$ cat src/rtl/memory_access_stage_pkg.sv
// Shared types for the RV32I MEM stage: stage bundles, load/store
// Funct3 codes, MEM FSM states and small address-lane helpers.
package Pkg;

    localparam int XLEN = 32;

    localparam logic [2:0] F3_B  = 3'b000;
    localparam logic [2:0] F3_H  = 3'b001;
    localparam logic [2:0] F3_W  = 3'b010;
    localparam logic [2:0] F3_BU = 3'b100;
    localparam logic [2:0] F3_HU = 3'b101;

    typedef enum logic {
        IDLE = 1'b0,
        WAIT = 1'b1
    } mem_state_t;

    typedef struct packed {
        logic            Valid;
        logic [XLEN-1:0] ALUResult;
        logic [XLEN-1:0] WriteData;
        logic [4:0]      rd;
        logic            RegW;
        logic            MemRead;
        logic            MemWrite;
        logic [2:0]      Funct3;
        logic [1:0]      ResultSelect;
        logic [XLEN-1:0] PC4;
    } Execute_Bundle;

    typedef struct packed {
        logic            Valid;
        logic [XLEN-1:0] ALUResult;
        logic [XLEN-1:0] FinalDataMemoryRead;
        logic [XLEN-1:0] PC4;
        logic [4:0]      rd;
        logic            RegW;
        logic [1:0]      ResultSelect;
    } Memory_Bundle;

    // Byte lane actually used: halfwords keep a[1], words start at lane 0
    function automatic logic [1:0] lane_off(
        input logic [2:0] f3,
        input logic [1:0] a
    );
        logic [1:0] r;
        r = a;
        unique case (f3[1:0])
            2'b00:   r = a;
            2'b01:   r = {a[1], 1'b0};
            default: r = 2'b00;
        endcase
        return r;
    endfunction

    // True when the low address bits do not match the access size
    function automatic logic misaligned(
        input logic [2:0] f3,
        input logic [1:0] a
    );
        logic m;
        m = 1'b0;
        unique case (f3[1:0])
            2'b01:   m = a[0];
            2'b10:   m = |a;
            default: m = 1'b0;
        endcase
        return m;
    endfunction

endpackage

$ cat src/rtl/memory_access_stage_load_extend.sv
// Load data aligner: picks the addressed byte/half/word out of the
// memory read word and sign- or zero-extends it to 32 bits.
module load_extend_unit
    import Pkg::*;
(
    input  logic [31:0] rdata,
    input  logic [2:0]  funct3,
    input  logic [1:0]  a,
    output logic [31:0] result
);

    logic [31:0] sh;

    // Shift the addressed lane down to bit 0, then extend by size
    always_comb begin
        sh     = rdata >> {a, 3'b000};
        result = sh;
        unique case (funct3)
            F3_B:    result = {{24{sh[7]}}, sh[7:0]};
            F3_H:    result = {{16{sh[15]}}, sh[15:0]};
            F3_W:    result = sh;
            F3_BU:   result = {24'b0, sh[7:0]};
            F3_HU:   result = {16'b0, sh[15:0]};
            default: result = sh;
        endcase
    end

endmodule

$ cat src/rtl/memory_access_stage.sv
// RV32I MEM stage: data-memory req/ack handshake, store lane steering,
// load extract, registered Memory_Bundle. Option: MEM_MISALIGN_TRAP_EN.
module memory_access_stage
    import Pkg::*;
(
    input  logic          clk,
    input  logic          rst_n,
    input  Execute_Bundle EB,
    output logic          MemStall,
    output logic          DReq,
    output logic          DWE,
    output logic [31:0]   DAddr,
    output logic [31:0]   DWData,
    output logic [3:0]    DByteEn,
    input  logic [31:0]   DRData,
    input  logic          DAck,
    output Memory_Bundle  MB
`ifdef MEM_MISALIGN_TRAP_EN
    ,
    output logic          MisalignErr
`endif
);

    mem_state_t   state_q, state_d;
    logic         hold_we_q, hold_we_d;
    logic [31:0]  hold_addr_q, hold_addr_d;
    logic [31:0]  hold_wdata_q, hold_wdata_d;
    logic [3:0]   hold_be_q, hold_be_d;
    Memory_Bundle mb_q, mb_d;

    logic [1:0]  a;
    logic [1:0]  ae;
    logic        is_mem;
    logic        mis;
    logic        go;
    logic [3:0]  st_be;
    logic [31:0] st_wdata;
    logic [31:0] ld_data;

    assign a      = EB.ALUResult[1:0];
    assign ae     = lane_off(EB.Funct3, a);
    assign is_mem = EB.Valid & (EB.MemRead | EB.MemWrite);

`ifdef MEM_MISALIGN_TRAP_EN
    assign mis = misaligned(EB.Funct3, a);
`else
    assign mis = 1'b0;
`endif

    assign go = is_mem & ~mis;

    load_extend_unit u_lext (
        .rdata  (DRData),
        .funct3 (EB.Funct3),
        .a      (ae),
        .result (ld_data)
    );

    // Store byte enables and lane-replicated write data from EB
    always_comb begin
        st_be    = 4'b1111;
        st_wdata = EB.WriteData;
        if (EB.MemWrite) begin
            unique case (EB.Funct3[1:0])
                2'b00: begin
                    st_be    = 4'b0001 << ae;
                    st_wdata = {4{EB.WriteData[7:0]}};
                end
                2'b01: begin
                    st_be    = 4'b0011 << ae;
                    st_wdata = {2{EB.WriteData[15:0]}};
                end
                default: begin
                    st_be    = 4'b1111;
                    st_wdata = EB.WriteData;
                end
            endcase
        end
    end

    // Handshake FSM: next state, holding registers and port drive
    always_comb begin
        state_d      = state_q;
        hold_we_d    = hold_we_q;
        hold_addr_d  = hold_addr_q;
        hold_wdata_d = hold_wdata_q;
        hold_be_d    = hold_be_q;
        DReq         = 1'b0;
        DWE          = 1'b0;
        DAddr        = 32'b0;
        DWData       = 32'b0;
        DByteEn      = 4'b0;
        unique case (state_q)
            IDLE: begin
                if (go) begin
                    DReq    = 1'b1;
                    DWE     = EB.MemWrite;
                    DAddr   = {EB.ALUResult[31:2], 2'b00};
                    DWData  = st_wdata;
                    DByteEn = st_be;
                    if (!DAck) begin
                        state_d      = WAIT;
                        hold_we_d    = EB.MemWrite;
                        hold_addr_d  = {EB.ALUResult[31:2], 2'b00};
                        hold_wdata_d = st_wdata;
                        hold_be_d    = st_be;
                    end
                end
            end
            WAIT: begin
                DReq    = 1'b1;
                DWE     = hold_we_q;
                DAddr   = hold_addr_q;
                DWData  = hold_wdata_q;
                DByteEn = hold_be_q;
                if (DAck) begin
                    state_d = IDLE;
                end
            end
            default: state_d = IDLE;
        endcase
        // A request in reset is abandoned outright
        if (!rst_n) begin
            DReq    = 1'b0;
            DWE     = 1'b0;
            DAddr   = 32'b0;
            DWData  = 32'b0;
            DByteEn = 4'b0;
        end
    end

    assign MemStall = DReq & ~DAck;

    // Next MB: bubble on stall or invalid input, else the retired op
    always_comb begin
        mb_d = '0;
        if (!MemStall && EB.Valid) begin
            mb_d.Valid        = 1'b1;
            mb_d.ALUResult    = EB.ALUResult;
            mb_d.PC4          = EB.PC4;
            mb_d.rd           = EB.rd;
            mb_d.ResultSelect = EB.ResultSelect;
            mb_d.RegW         = EB.RegW & ~EB.MemWrite;
            if (is_mem && mis) begin
                mb_d.RegW = 1'b0;
            end else if (EB.MemRead && !EB.MemWrite) begin
                mb_d.FinalDataMemoryRead = ld_data;
            end
        end
    end

    // State, holding and pipeline registers
    always_ff @(posedge clk) begin
        if (!rst_n) begin
            state_q      <= IDLE;
            hold_we_q    <= 1'b0;
            hold_addr_q  <= 32'b0;
            hold_wdata_q <= 32'b0;
            hold_be_q    <= 4'b0;
            mb_q         <= '0;
        end else begin
            state_q      <= state_d;
            hold_we_q    <= hold_we_d;
            hold_addr_q  <= hold_addr_d;
            hold_wdata_q <= hold_wdata_d;
            hold_be_q    <= hold_be_d;
            mb_q         <= mb_d;
        end
    end

    assign MB = mb_q;

`ifdef MEM_MISALIGN_TRAP_EN
    logic err_q, err_d;

    assign err_d = is_mem & mis;

    // Trap flag pulses on the same edge that writes the rejected op
    always_ff @(posedge clk) begin
        if (!rst_n) begin
            err_q <= 1'b0;
        end else begin
            err_q <= err_d;
        end
    end

    assign MisalignErr = err_q;
`endif

endmodule

$ cat config.mk
export PLATFORM = ihp-sg13g2
export DESIGN_NAME = memory_access_stage
export DESIGN_NICKNAME = d
export VERILOG_FILES = /design/src/rtl/memory_access_stage_pkg.sv /design/src/rtl/memory_access_stage_load_extend.sv /design/src/rtl/memory_access_stage.sv
export SDC_FILE = /design/constraint.sdc
export NUM_CORES = 1
export LEC_CHECK = 0
export ABC_CLOCK_PERIOD_IN_PS = 3300
export BUFFER_PORTS_ARGS = -buffer_cell sg13g2_buf_1
export CAP_MARGIN = 10
export CORE_ASPECT_RATIO = 2
export CORE_MARGIN = 35
export CORE_UTILIZATION = 50
export DETAILED_ROUTE_END_ITERATION = 16
export PLACE_DENSITY = 0.86
export SLEW_MARGIN = 10
export SYNTH_ARGS = -nofsm -noshare
export SYNTH_HDL_FRONTEND = slang
export SYNTH_SLANG_ARGS = --single-unit
$ cat constraint.sdc
create_clock -name clk -period 3.3 [get_ports clk]
set_input_delay 0.66 -clock clk [delete_from_list [all_inputs] [get_ports clk]]
set_output_delay 0.66 -clock clk [all_outputs]
set_load 0.02 [all_outputs]
$ cat ihp-sg13g2_excerpts/config.mk
# Excerpt of ihp-sg13g2/config.mk
# The design's config.mk overrides what is set with ?=.
export DONT_USE_CELLS += \
sg13g2_lgcp_1 \
sg13g2_sighold \
sg13g2_slgcp_1 \
sg13g2_dfrbp_2
export MIN_ROUTING_LAYER    ?= Metal2
export MAX_ROUTING_LAYER    ?= Metal5
$ cat ihp-sg13g2_excerpts/tech.lef
# Excerpt of ihp-sg13g2/lef/sg13g2_tech.lef
LAYER Metal1
  TYPE ROUTING ;
  DIRECTION HORIZONTAL ;
  PITCH 0.42 ;
  WIDTH 0.16 ;
END Metal1
LAYER Metal2
  TYPE ROUTING ;
  DIRECTION VERTICAL ;
  PITCH 0.48 ;
  WIDTH 0.20 ;
END Metal2
LAYER Metal3
  TYPE ROUTING ;
  DIRECTION HORIZONTAL ;
  PITCH 0.42 ;
  WIDTH 0.20 ;
END Metal3
LAYER Metal4
  TYPE ROUTING ;
  DIRECTION VERTICAL ;
  PITCH 0.48 ;
  WIDTH 0.20 ;
END Metal4
LAYER Metal5
  TYPE ROUTING ;
  DIRECTION HORIZONTAL ;
  PITCH 0.42 ;
  WIDTH 0.20 ;
END Metal5
# Excerpt of ihp-sg13g2/lef/sg13g2_stdcell.lef
SITE CoreSite
  CLASS CORE ;
  SIZE 0.48 BY 3.78 ;
END CoreSite
$ cat ihp-sg13g2_excerpts/setRC.tcl
# Excerpt of ihp-sg13g2/setRC.tcl
# Resistance in kohm and capacitance in pF, per um of wire. Final timing uses extracted values instead.
set_layer_rc -layer Metal2 -resistance 2.53519E-03 -capacitance 1.69121E-04
set_layer_rc -layer Metal3 -resistance 1.54329E-03 -capacitance 1.82832E-04
set_layer_rc -layer Metal4 -resistance 6.31424E-04 -capacitance 1.66454E-04
set_layer_rc -layer Metal5 -resistance 6.84051E-04 -capacitance 8.57431E-05
set_wire_rc -signal -resistance 2.07259E-03 -capacitance 1.73072E-04
set_wire_rc -clock -resistance 2.48603E-03 -capacitance 1.44812E-04
$ cat ihp-sg13g2_excerpts/cells.lib
/* An excerpt, not the whole library; the values are those that the flow read. It holds, for a
   selection of cell families, the type with the most total area after synthesis of the first run.
   It also covers part of the worst setup path after layout of the first run. Some of that path's
   arcs have their delay table, with only the index points near the path's slews and loads. Of an
   arc's conditions, only those that set its delay on the path are kept. Other cells, attributes and
   tables are omitted. */
/* ihp-sg13g2/lib/sg13g2_stdcell_typ_1p20V_25C.lib */
library (sg13g2_stdcell_typ_1p20V_25C) {
  delay_model : table_lookup;
  capacitive_load_unit (1,pf);
  leakage_power_unit : "1pW";
  time_unit : "1ns";
  voltage_unit : "1V";
  nom_temperature : 25;
  nom_voltage : 1.2;
  operating_conditions (sg13g2_stdcell_typ_1p20V_25C) {
    process : 1;
    temperature : 25;
    voltage : 1.2;
  }
  lu_table_template (TIMING_DELAY_7x7ds1) {
    variable_1 : input_net_transition;
    variable_2 : total_output_net_capacitance;
  }
  cell (sg13g2_a22oi_1) {
    area : 10.8486;
    pin (Y) {
      direction : "output";
      function : "!((A1*A2)+(B1*B2))";
      timing () {
        related_pin : "B2";
        timing_sense : negative_unate;
        timing_type : combinational;
        when : "(A1 * !A2)";
        cell_rise (TIMING_DELAY_7x7ds1) {
          index_1 ("0.0186, 0.0966, 0.174");
          index_2 ("0.001, 0.0234");
          values ( \
            "0.0488768, 0.181292", \
            "0.0767183, 0.216653", \
            "0.0944001, 0.250369" \
          );
        }
      }
    }
    pin (A1) {
      direction : "input";
      capacitance : 0.00310361;
    }
    pin (A2) {
      direction : "input";
      capacitance : 0.00309569;
    }
    pin (B1) {
      direction : "input";
      capacitance : 0.00303787;
    }
    pin (B2) {
      direction : "input";
      capacitance : 0.00301539;
    }
  }
  cell (sg13g2_and2_1) {
    area : 9.072;
    cell_leakage_power : 137.61;
    pin (X) {
      direction : "output";
      function : "(A*B)";
    }
    pin (A) {
      direction : "input";
      capacitance : 0.00254256;
    }
    pin (B) {
      direction : "input";
      capacitance : 0.00253612;
    }
  }
  cell (sg13g2_buf_1) {
    area : 7.2576;
    pin (X) {
      direction : "output";
      function : "A";
      timing () {
        related_pin : "A";
        timing_sense : positive_unate;
        timing_type : combinational;
        cell_rise (TIMING_DELAY_7x7ds1) {
          index_1 ("0.0186, 0.0966");
          index_2 ("0.001, 0.0234, 0.039");
          values ( \
            "0.0497009, 0.115315, 0.158891", \
            "0.0829743, 0.149228, 0.192875" \
          );
        }
      }
    }
    pin (A) {
      direction : "input";
      capacitance : 0.00226339;
    }
  }
  cell (sg13g2_dfrbpq_1) {
    area : 48.9888;
    cell_leakage_power : 510.516;
    pin (Q) {
      direction : "output";
      function : "IQ";
    }
    pin (CLK) {
      direction : "input";
      capacitance : 0.00276968;
    }
    pin (D) {
      direction : "input";
      capacitance : 0.00141962;
    }
    pin (RESET_B) {
      direction : "input";
      capacitance : 0.00508666;
    }
    ff (IQ,IQN) {
      clear : "RESET_B'";
      clocked_on : "CLK";
      next_state : "D";
    }
  }
  cell (sg13g2_mux2_1) {
    area : 18.144;
    cell_leakage_power : 246.339;
    pin (X) {
      direction : "output";
      function : "(!S*A0)+(S*A1)";
      timing () {
        related_pin : "S";
        timing_sense : negative_unate;
        timing_type : combinational;
        when : "(A0 * !A1)";
        cell_fall (TIMING_DELAY_7x7ds1) {
          index_1 ("0.174, 0.3294, 0.6408");
          index_2 ("0.001, 0.0234, 0.039");
          values ( \
            "0.193266, 0.259153, 0.295551", \
            "0.223782, 0.289763, 0.326061", \
            "0.268417, 0.334422, 0.370815" \
          );
        }
      }
    }
    pin (A0) {
      direction : "input";
      capacitance : 0.00278055;
    }
    pin (A1) {
      direction : "input";
      capacitance : 0.00288461;
    }
    pin (S) {
      direction : "input";
      capacitance : 0.00505031;
    }
  }
  cell (sg13g2_nand2b_1) {
    area : 9.072;
    pin (Y) {
      direction : "output";
      function : "!(!A_N*B)";
      timing () {
        related_pin : "B";
        timing_sense : negative_unate;
        timing_type : combinational;
        cell_fall (TIMING_DELAY_7x7ds1) {
          index_1 ("0.0966, 0.174, 0.3294");
          index_2 ("0.0234, 0.039, 0.0648");
          values ( \
            "0.167966, 0.232847, 0.338875", \
            "0.198831, 0.266945, 0.37446", \
            "0.24977, 0.326231, 0.441276" \
          );
        }
      }
    }
    pin (A_N) {
      direction : "input";
      capacitance : 0.00224218;
    }
    pin (B) {
      direction : "input";
      capacitance : 0.00302537;
    }
  }
  cell (sg13g2_nor2_1) {
    area : 7.2576;
    pin (Y) {
      direction : "output";
      function : "!(A+B)";
      timing () {
        related_pin : "B";
        timing_sense : negative_unate;
        timing_type : combinational;
        cell_rise (TIMING_DELAY_7x7ds1) {
          index_1 ("0.0966, 0.174, 0.3294, 0.6408");
          index_2 ("0.039, 0.0648, 0.108");
          values ( \
            "0.293381, 0.442158, 0.690831", \
            "0.327929, 0.476635, 0.725244", \
            "0.395804, 0.54924, 0.798443", \
            "0.507416, 0.682432, 0.944948" \
          );
        }
      }
    }
    pin (A) {
      direction : "input";
      capacitance : 0.00304068;
    }
    pin (B) {
      direction : "input";
      capacitance : 0.00291906;
    }
  }
}
## Cells and area after synthesis of the first run, for the excerpt's cell types

Cells by type:

| cell type | number | area of all instances (um^2) |
|---|---|---|
| dfrbpq_1 | 173 | 8,475.1 |
| mux2_1 | 91 | 1,651.1 |
| and2_1 | 142 | 1,288.2 |
| a22oi_1 | 66 | 716.0 |
| buf_1 | 46 | 333.8 |
| nor2_1 | 14 | 101.6 |
| nand2b_1 | 5 | 45.4 |
| types not in the excerpt (26) | 219 | 2,184.5 |
| total | 756 | 14,795.8 |

## Worst setup path after layout of the first run, arc by arc

Extracted parasitics: loads include the wires, and delays are computed at the effective capacitance, not at the whole load.

| launch | value |
|---|---|
| path kind | input to output |
| input arrival | 0.6600 ns |

Arc by arc:

| cell type | pins | edges | input wire delay (ns) | slew at the input (ns) | output load (pF) | cell delay (ns) | arrival at the output (ns) |
|---|---|---|---|---|---|---|---|
| buf_1 | A to X | rise to rise | 0.0001 | 0.0002 | 0.0250 | 0.1115 | 0.7716 |
| nand2b_1 | B to Y | rise to fall | 0.0004 | 0.1077 | 0.0450 | 0.2618 | 1.0338 |
| nor2_1 | B to Y | fall to rise | 0.0007 | 0.2637 | 0.0587 | 0.4821 | 1.5167 |
| mux2_1 | S to X | rise to fall | 0.0013 | 0.5000 | 0.0092 | 0.2724 | 1.7903 |
| a22oi_1 | B2 to Y | fall to rise | 0.0001 | 0.0540 | 0.0056 | 0.0892 | 1.8796 |
| nor2b_1 | A to Y | rise to fall | 0.0001 | 0.0938 | 0.0066 | 0.0613 | 1.9409 |
| buf_1 | A to X | fall to fall | 0.0001 | 0.0404 | 0.0234 | 0.1172 | 2.0582 |

| at the end point | value |
|---|---|
| arrival time | 2.0586 ns |
| required time | 2.6400 ns |
| path slack | 0.5814 ns |

==> flow_summary_export.csv, run 1 <==
group,metric,value,unit
status,run_status,"complete, but fails checks",
status,violated_checks,"fanout limit",
cts,post_cts_resize_count,0,
sta,finalWorstSetupSlack,0.581,ns
place,dp_hpwl,34400,um
synth,synthesis.yosys.warnings,1,
cts,cts_sinks,173,
setup_path,cp_data_arrival_time,2.06,ns
cts,cts_buffers,49,
final_layout,post_route_cells_drive_above_1_share,4.58,%
setup_path,type_of_the_worst_setup_path,"primary input to primary output",
synth,mapped_avg_cell_area,19.6,um^2
cts,post_cts_hold_buffer_count,0,
routing,drtAntennaViolNets,0,
flow_run,drv.max_cap_violation_count,0,
setup_path,worst_setup_ep_type,"primary output",
floorplan,ios,321,
floorplan,die_height,313,um
final_layout,layout.filler_cells,1305,
setup_path,cp_top_family,"simple AND/OR/NAND/NOR gates",
setup_path,timing.critical_path.slowest_cell_delay,0.48,ns
synth,synth_largest_type_area_fraction,57.3,%
synth,synth.most_common_cell,"dfrbpq_1",
global_route,grt_pass1_wl,62700,um
sta,setup_violations,0,
setup_path,worst_setup_path_start_kind,"primary input",
setup_path,timing.critical_path.slowest_stage_cell,"nor2_1",
sta,rsz_0062_raised_after_global_routing,"false",
final_layout,multi_input_area,0.00566,mm^2
routing,metal4_length,1650,um
floorplan,std_cell_rows,63,
power,power_density,278,mW/mm^2
place,routabilityCongestion,0.607,
floorplan,core_box_area,0.0289,mm^2
sta,finalCritPeriodShare,82.4,%
synth,synth-seq-area-share,57.3,%
global_route,number_of_global_route_vias_before_repair,7410,
sta,max-slew-margin-rel,76.9,%
synth,netlist_top_cells_area,"dfrbpq_1, mux2_1, and2_1, nor2b_1, a22oi_1",
setup_path,list_of_cells_traversed_by_the_critical_path,"buf_1 -> nand2b_1 -> nor2_1 -> mux2_1 -> a22oi_1 -> nor2b_1 -> buf_1",
routing,remaining_drc_errors,0,
power,p_total,0.00556,W
setup_path,cp.required,2.64,ns
power,leakage,695,nW
cts,cts_max_level,5,
final_layout,antenna_cells,0,
sta,number_of_max_fanout_violations_in_the_final_report,1,
cts,cts.root.buffer_cell,"buf_8",
synth,synth-seq-cells,173,
synth,combined_area_of_all_synthesized_cells,0.0148,mm^2
setup_path,critical_path.n_buffers_inverters,2,
sta,timing.setup.tns,0,ns
routing,detail_route.wirelength.metal2,23100,um
routing,detailroute.via_count,7320,
routing,post_drt_wl_per_cell,33.7,um
routing,wl_metal3,20100,um
floorplan,tap_cells,0,
routing,wl,44800,um
sta,tightestPinTransition,0.580,ns
routing,drt_first_pass_iters,4,
sta,total_count_of_hold_check_failures_in_the_final_report,0,
global_route,grt.total_usage,9.71,%
routing,initialDrtViolationCount,552,
worst_hold_path,timing.hold.worst.class,"flip-flop to flip-flop",
floorplan,initial_core_util,51.2,%
final_layout,area_growth_syn_to_layout,35.2,%
sta,final_max_slew_viol_count,0,
cts,worst_skew_pair.late_latency,0.38,ns
floorplan,dieArea,0.0600,mm^2
setup_path,crit_top_cell,"buf_1",
floorplan,die_width,192,um
final_layout,final_net_count,1466,
place,place_worst_setup_slack,0.586,ns
cts,cts_setup_buffers,0,
sta,finalWorstPathRequiredPeriod,2.72,ns
final_layout,layout.area.seq,0.00848,mm^2
cts,tritoncts,"done",
sta,clock-skew-final,0.0127,ns
synth,post_synth_num_cell_types,33,
cts,worst_path_clk_slew,0.03,ns
sta,max_clock_freq,368,MHz
synth,synthesis.instances,756,
cts,max_root_sink_buffers,3,
global_route,number_of_antenna_violations_at_the_first_check_in_global_routing,0,
synth,ys_dominant_reg_cell,"dfrbpq_1",
setup_path,critical_path_peak_fanout,8,
place,portBuffers,318,
synth,synth_commonest_cells,"dfrbpq_1, and2_1, mux2_1",
synth,synth_top_area_cell,"dfrbpq_1",
global_route,grt_start_max_net_pins,17,
routing,routed_via_density,5.50,
setup_path,setup.reg_to_reg.worst_slack,1.36,ns
global_route,grt_overflow,0,
power,maximum_resistive_drop_on_vdd,12.5,mV
==> final cells by class <==
cell class              count  area share, %
multi-input cells         508           28.3
inverters                   6          0.172
clock inverters            13          0.354
tie cells                 175           6.35
clock buffers              49           7.52
flip-flops and latches    173           42.4
repair buffers            408           14.9
==> state kept, by name, summed over array words and instances (netlist names) <==
| register | cells |
|---|---|
| MB | 105 |
| hold_wdata_q | 32 |
| hold_addr_q | 30 |
| hold_be_q | 4 |
| hold_we_q | 1 |
| state_q | 1 |
==> power by group <==
group	switching, W	internal [W]	total (W)
Clock	0.000722	0.00145	0.00217
Sequential	0.0000196	0.00292	0.00294
Combinational	0.000253	0.000186	0.000439
Total	0.000995	0.00456	0.00556
==> layer usage <==
layer / global-route usage [%] / share of wire (%)
Metal4: 0.195 / 3.7
Metal2: 24.6 / 52
Metal3: 15.0 / 45
Metal5: 0 / 0
==> placed cells by master, fill, tap and decap left out, types with 7 or more instances in the layout <==
cell type / synthesis / layout
buf_8: 3 / 34
inv_1: 5 / 18
mux2_1: 91 / 91
nor2b_1: 82 / 82
nor3_1: 7 / 7
and2_1: 142 / 142
nand3_1: 16 / 16
o21ai_1: 12 / 12
buf_16: 1 / 16
a21oi_1: 16 / 16
nor2_1: 14 / 14
tiehi: 1 / 173
buf_1: 46 / 402
a22oi_1: 66 / 66
dfrbpq_1: 173 / 173
nand2_1: 35 / 35
==> logic make-up after synthesis <==
| group | share of synthesized area [%] |
|---|---|
| AO/OA/AOI/OAI | 7.22 |
| other | 0.0981 |
| buffers and inverters | 4.39 |
| multiplexers | 12.5 |
| flip-flops | 57.3 |
| AND/OR/NAND/NOR | 18.6 |
==> worst register-to-register path: stages (launching register included) <==
cell	delay [ns]
dfrbpq_1	0.28
buf_1	0.23
buf_1	0.19
nor3_1	0.13
nor2_1	0.08
nor2_1	0.32
buf_1	0.26
buf_1	0.20
and2_1	0.14
==> path summary, 6_finish.rpt <==
check,from,endpoint,cells past startpoint
worst max register to register,state_q,MB[92],8
worst min register to register,hold_wdata_q[16],hold_wdata_q[16],2
worst max-delay path,EB[37],DWData[13],7
worst min-delay path,hold_wdata_q[16],hold_wdata_q[16],2
==> through the flow <==
| step | util [%] | std cells | hold slack, ns | instance area [um^2] |
|---|---|---|---|---|
| after floorplan | - | 929 | 0.367 | 16100 |
| after global placement | 63.7 | 1270 | 0.378 | 18400 |
| after detailed placement | 63.7 | 1270 | 0.377 | 18400 |
| after CTS | 69.2 | 1332 | 0.390 | 20000 |
| after global routing | 69.2 | 1332 | 0.380 | 20000 |
| final | 69.2 | 1332 | 0.388 | 20000 |
Note: power is estimated with default switching activity, not from simulation.
==> run 2, diff against run 1 <==
Settings changed: ABC_CLOCK_PERIOD_IN_PS 3300 to 2270, CORE_UTILIZATION 50 to 46, PLACE_DENSITY 0.86 to 0.83.
Clock period 3.3 ns to 2.27 ns, I/O delays scaled along.
==> run 2 against run 1 <==
Effect of this change: the run still ends with fanout limit unresolved; first-iteration DRC count down 18%; routed wire length down 7.2%; sequential power up 46%.
==> flow_summary_export.csv, run 2 (synthesis results as in run 1) <==
group,metric,value,unit
setup_path,crit-reg2reg-capture,"hold_wdata_q[3]",
global_route,grt.total_usage,8.44,%
global_route,number_of_global_route_vias_before_repair,7110,
setup_path,crit_top_cell,"buf_1",
power,power.internal,0.00663,W
cts,tritoncts,"done",
sta,clock-skew-final,0.00632,ns
setup_path,r2r_depth,6,
routing,initialDrtViolationCount,451,
cts,worst_skew_pair.late_latency,0.37,ns
final_layout,final_common_cell,"buf_1",
place,place_worst_setup_slack,0.230,ns
cts,max_root_sink_buffers,3,
power,power.share.switching,17.3,%
sta,max_clock_freq,491,MHz
floorplan,die_width,197,um
sta,total_count_of_hold_check_failures_in_the_final_report,0,
routing,routed_via_density,5.33,
power,power.share.combinational,7.8,%
routing,remaining_drc_errors,0,
sta,max-slew-margin-rel,87.4,%
worst_hold_path,timing.hold.worst.start,"EB[22]",
status,run_status,"complete, but fails checks",
sta,tightestPinTransition,0.317,ns
setup_path,worst_setup_path_start_kind,"flip-flop",
setup_path,type_of_the_worst_setup_path,"flip-flop to primary output",
cts,cts_setup_buffers,0,
place,portBuffers,318,
sta,setup_violations,0,
setup_path,worst_setup_ep_type,"primary output",
place,place.detailed.instances,1277,
sta,number_of_max_fanout_violations_in_the_final_report,1,
place,dp_hpwl,34800,um
final_layout,largest_register_ff_count,105,
setup_path,cp.required,1.82,ns
final_layout,layout.cells.most_common_list,"buf_1, dfrbpq_1, tiehi, and2_1, mux2_1",
worst_hold_path,timing.hold.worst.class,"primary input to flip-flop",
cts,cts_max_level,5,
setup_path,list_of_cells_traversed_by_the_critical_path,"buf_1 -> buf_1 -> buf_1 -> a22oi_1 -> nor2b_1 -> buf_1",
worst_hold_path,worstHoldPathCells,2,
sta,final_max_slew_viol_count,0,
setup_path,timing.critical_path.slowest_cell_delay,0.25,ns
flow_run,drv.max_cap_violation_count,0,
final_layout,post_route_cells_drive_above_1_share,4.71,%
floorplan,initial_core_util,46.8,%
sta,finalCritPeriodShare,89.7,%
routing,detailroute.via_count,7134,
cts,worst_path_clk_slew,0.03,ns
sta,finalWorstPathRequiredPeriod,2.04,ns
status,violated_checks,"fanout limit",
routing,wl,41600,um
routing,post_drt_wl_per_cell,31.1,um
final_layout,final_net_count,1473,
floorplan,die_height,324,um
floorplan,ios,321,
setup_path,critical_path_peak_fanout,8,
cts,post_cts_hold_buffer_count,0,
floorplan,dieArea,0.0637,mm^2
cts,cts.root.buffer_cell,"buf_8",
global_route,grt_overflow,0,
setup_path,setup.reg_to_reg.worst_slack,0.62,ns
final_layout,layoutNonFillerInstCount,1339,
global_route,grt_start_max_net_pins,17,
global_route,number_of_antenna_violations_at_the_first_check_in_global_routing,0,
global_route,grt_pass1_wl,58400,um
sta,finalWorstSetupSlack,0.233,ns
final_layout,area_growth_syn_to_layout,35.4,%
power,net-switching-power,0.00139,W
place,routabilityCongestion,0.591,
floorplan,tap_cells,0,
routing,drt_first_pass_iters,4,
power,power.sequential.fraction,53.3,%
floorplan,core_box_area,0.0316,mm^2
setup_path,rr_startpoint,"state_q",
power,clock_power_share,38.9,%
cts,cts_sinks,173,
power,maximum_resistive_drop_on_vdd,19.6,mV
power,power_density,400,mW/mm^2
worst_hold_path,hold_end,"MB[30]",
setup_path,timing.critical_path.slowest_stage_cell,"dfrbpq_1",
floorplan,std_cell_rows,66,
final_layout,antenna_cells,0,
cts,post_cts_resize_count,0,
routing,drtAntennaViolNets,0,
sta,rsz_0062_raised_after_global_routing,"false",
power,leakage,842,nW
cts,cts_buffers,49,
setup_path,cp_data_arrival_time,1.58,ns
sta,timing.setup.tns,0,ns
## run 2: cell types whose count changed in the layout (fill, tap and decap cells not counted), sizes merged
cell,before,now
buf,457,464
## run 2: routing by layer
layer / track usage (%) / wire length [um] / vias up
Metal1: - / - / 3695
Metal2: 21.0 / 21400 / 3233
Metal3: 13.4 / 19000 / 204
Metal4: 0.157 / 1190 / 2
Metal5: 0 / 0 / -
## run 2: worst max-delay path by stage
stage | start | to | slack, ns | depth (start not counted)
finish | state_q | DAddr[27] | 0.23 | 6
floorplan | EB[35] | DWData[10] | 0.58 | 8
CTS | state_q | DAddr[27] | 0.20 | 6
detailed placement | EB[37] | DWData[14] | 0.23 | 8
global placement | EB[37] | DWData[14] | 0.28 | 8
global route | EB[37] | DWData[10] | 0.09 | 8
## run 2: through the flow
step / power [W] / instance area, um^2 / utilization (%) / hold WS [ns]
final: 0.00802 / 20000 / 63.4 / 0.227
after detailed placement: 0.00493 / 18500 / 58.4 / 0.377
after global placement: 0.00492 / 18500 / 58.4 / 0.378
after floorplan: 0.00470 / 16100 / - / 0.367
after CTS: 0.00806 / 20000 / 63.4 / 0.187
after global routing: 0.00825 / 20000 / 63.4 / 0.185
## run 2: critical path, delay by kind of cell, from the launching register on
kind,cells,cell delay [ns]
compound gates,1,0.12
flops,1,0.25
simple gates,1,0.09
buf+inv,4,0.77
## run 2: power by group through the flow
| stage | combinational (W) | clock (W) | sequential [W] |
|---|---|---|---|
| after floorplan | 0.000369 | 0 | 0.00433 |
| after global placement | 0.000607 | 0 | 0.00431 |
| after detailed placement | 0.000616 | 0 | 0.00431 |
| after CTS | 0.000621 | 0.00316 | 0.00428 |
| after global routing | 0.000684 | 0.00328 | 0.00428 |
| final | 0.000623 | 0.00312 | 0.00428 |
## run 2: final cells by class
| class | count | area [um^2] |
|---|---|---|
| tie cells | 175 | 1270 |
| clock inverters | 13 | 70.8 |
| repair buffers | 415 | 3030 |
| inverters | 6 | 34.5 |
| clock buffers | 49 | 1500 |
| multi-input cells | 508 | 5660 |
| flip-flops and latches | 173 | 8480 |
| fillers | 1595 | 11600 |
==> run 3, diff against run 2 <==
Settings changed: RECOVER_POWER from default to 25.
==> run 3 against run 2 <==
Effect of this change: the flow still finishes with violations (fanout limit); worst hold slack hardly changed; routed wire length about the same; clock skew is essentially flat; utilization about the same; non-clock buffer count did not move; via count shrank 0.24%; flip-flop and latch count unchanged; sequential share of layout area is essentially flat; maximum frequency rose by 0.15%; die area did not move; largest power group unchanged.
==> flow_summary_export.csv, run 3 (synthesis results as in run 1) <==
group,metric,value,unit
routing,detailroute.via_count,7117,
cts,cts_sinks,173,
setup_path,worst_setup_ep_type,"primary output",
setup_path,timing.critical_path.slowest_cell_delay,0.25,ns
sta,final_max_slew_viol_count,0,
cts,cts_setup_buffers,0,
setup_path,crit_top_cell,"buf_1",
setup_path,cp_top_family,"buffers and inverters",
final_layout,postLayoutCoreUtil,63.4,%
cts,cts_buffers,49,
place,routabilityCongestion,0.591,
floorplan,initial_core_util,46.8,%
sta,max_clock_freq,492,MHz
routing,post_drt_wl_per_cell,31.1,um
floorplan,std_cell_rows,66,
flow_run,drv.max_cap_violation_count,0,
place,dp_hpwl,34800,um
sta,max-slew-margin-rel,87.4,%
cts,worst_skew_pair.late_latency,0.37,ns
setup_path,timing.critical_path.slowest_stage_cell,"dfrbpq_1",
setup_path,startpoint,"state_q",
status,run_status,"complete, but fails checks",
routing,drt_first_pass_iters,4,
routing,drtAntennaViolNets,0,
routing,routed_via_density,5.32,
sta,total_count_of_hold_check_failures_in_the_final_report,0,
cts,max_root_sink_buffers,3,
final_layout,final_net_count,1473,
sta,finalWorstPathRequiredPeriod,2.03,ns
final_layout,multi_input_area,0.00566,mm^2
sta,fin_hold_ws,0.227,ns
setup_path,list_of_cells_traversed_by_the_critical_path,"buf_1 -> buf_1 -> buf_1 -> a22oi_1 -> nor2b_1 -> buf_1",
worst_hold_path,timing.hold.worst.class,"primary input to flip-flop",
floorplan,core_box_area,0.0316,mm^2
cts,worst_path_clk_slew,0.03,ns
cts,cts_max_level,5,
sta,number_of_max_fanout_violations_in_the_final_report,1,
global_route,grt_overflow,0,
final_layout,layout.area.seq,0.00848,mm^2
setup_path,crit-reg2reg-capture,"hold_wdata_q[3]",
floorplan,dieArea,0.0637,mm^2
cts,cts.root.buffer_cell,"buf_8",
final_layout,area_growth_syn_to_layout,35.4,%
setup_path,rr_startpoint,"state_q",
sta,tightestPinTransition,0.316,ns
setup_path,setup.reg_to_reg.worst_slack,0.62,ns
power,power_density,400,mW/mm^2
setup_path,critical_path.n_buffers_inverters,4,
setup_path,type_of_the_worst_setup_path,"flip-flop to primary output",
setup_path,crit_end,"DAddr[27]",
power,leakage,842,nW
floorplan,tap_cells,0,
routing,remaining_drc_errors,0,
sta,clock-skew-final,0.00657,ns
cts,post_cts_hold_buffer_count,0,
setup_path,worst_setup_path_start_kind,"flip-flop",
cts,tritoncts,"done",
global_route,grt.total_usage,8.44,%
routing,wl,41600,um
sta,timing.setup.tns,0,ns
power,maximum_resistive_drop_on_vdd,19.6,mV
setup_path,r2r_depth,6,
global_route,number_of_antenna_violations_at_the_first_check_in_global_routing,0,
status,violated_checks,"fanout limit",
final_layout,final_common_cell,"buf_1",
setup_path,cp_data_arrival_time,1.58,ns
place,portBuffers,318,
global_route,number_of_global_route_vias_before_repair,7110,
setup_path,critical_path_depth,6,
sta,setup_violations,0,
floorplan,ios,321,
final_layout,post_route_cells_drive_above_1_share,4.63,%
cts,post_cts_resize_count,0,
setup_path,critical_path_peak_fanout,8,
setup_path,cp.required,1.82,ns
final_layout,largest_register_ff_count,105,
global_route,grt_pass1_wl,58400,um
floorplan,die_width,197,um
sta,rsz_0062_raised_after_global_routing,"false",
sta,finalCritPeriodShare,89.6,%
final_layout,layout.filler_cells,1596,
floorplan,die_height,324,um
final_layout,layout.cells.most_common_list,"buf_1, dfrbpq_1, tiehi, and2_1, mux2_1",
global_route,grt_start_max_net_pins,17,
routing,initialDrtViolationCount,453,
final_layout,antenna_cells,0,
-- run 3: changes by cell type in the layout (fill, tap and decap cells not counted) --
cell     change
nor2b_1      +1
nor2b_2      -1
-- run 3: cell type report --
cell class	count	share of cell area, %
Sequential cell	173	42.3
Multi-Input combinational cell	508	28.2
Inverter	6	0.172
Clock buffer	49	7.51
Timing Repair Buffer	415	15.1
Clock inverter	13	0.353
Tie cell	175	6.34
-- run 3: metrics by stage --
stage | cell area [um^2] | total power [W] | instances | setup WS (ns)
after detailed placement | 18500 | 0.00493 | 1277 | 0.230
after CTS | 20000 | 0.00806 | 1339 | 0.196
final | 20000 | 0.00802 | 1339 | 0.236
after global routing | 20000 | 0.00825 | 1339 | 0.0899
after floorplan | 16100 | 0.00470 | 929 | 0.576
after global placement | 18500 | 0.00492 | 1277 | 0.284
-- run 3: per-layer routing --
metal | track usage [%] | wire length, um
Metal5 | 0 | 0
Metal4 | 0.157 | 1260
Metal3 | 13.4 | 19000
Metal2 | 21.0 | 21300
-- run 3: how the worst min path moves through the flow --
stage / to / from / depth (start not counted) / slack [ns]
finish: MB[30] / EB[22] / 2 / 0.23
global placement: hold_addr_q[9] / hold_addr_q[9] / 2 / 0.38
detailed placement: hold_addr_q[23] / hold_addr_q[23] / 2 / 0.38
CTS: MB[30] / EB[22] / 2 / 0.19
global route: MB[30] / EB[22] / 2 / 0.18
floorplan: hold_we_q / hold_we_q / 2 / 0.37
-- run 3: power breakdown --
| group | switching [W] | internal, W |
|---|---|---|
| clock | 0.00101 | 0.00211 |
| sequential | 0.0000256 | 0.00425 |
| combinational | 0.000353 | 0.000269 |
| total | 0.00139 | 0.00663 |
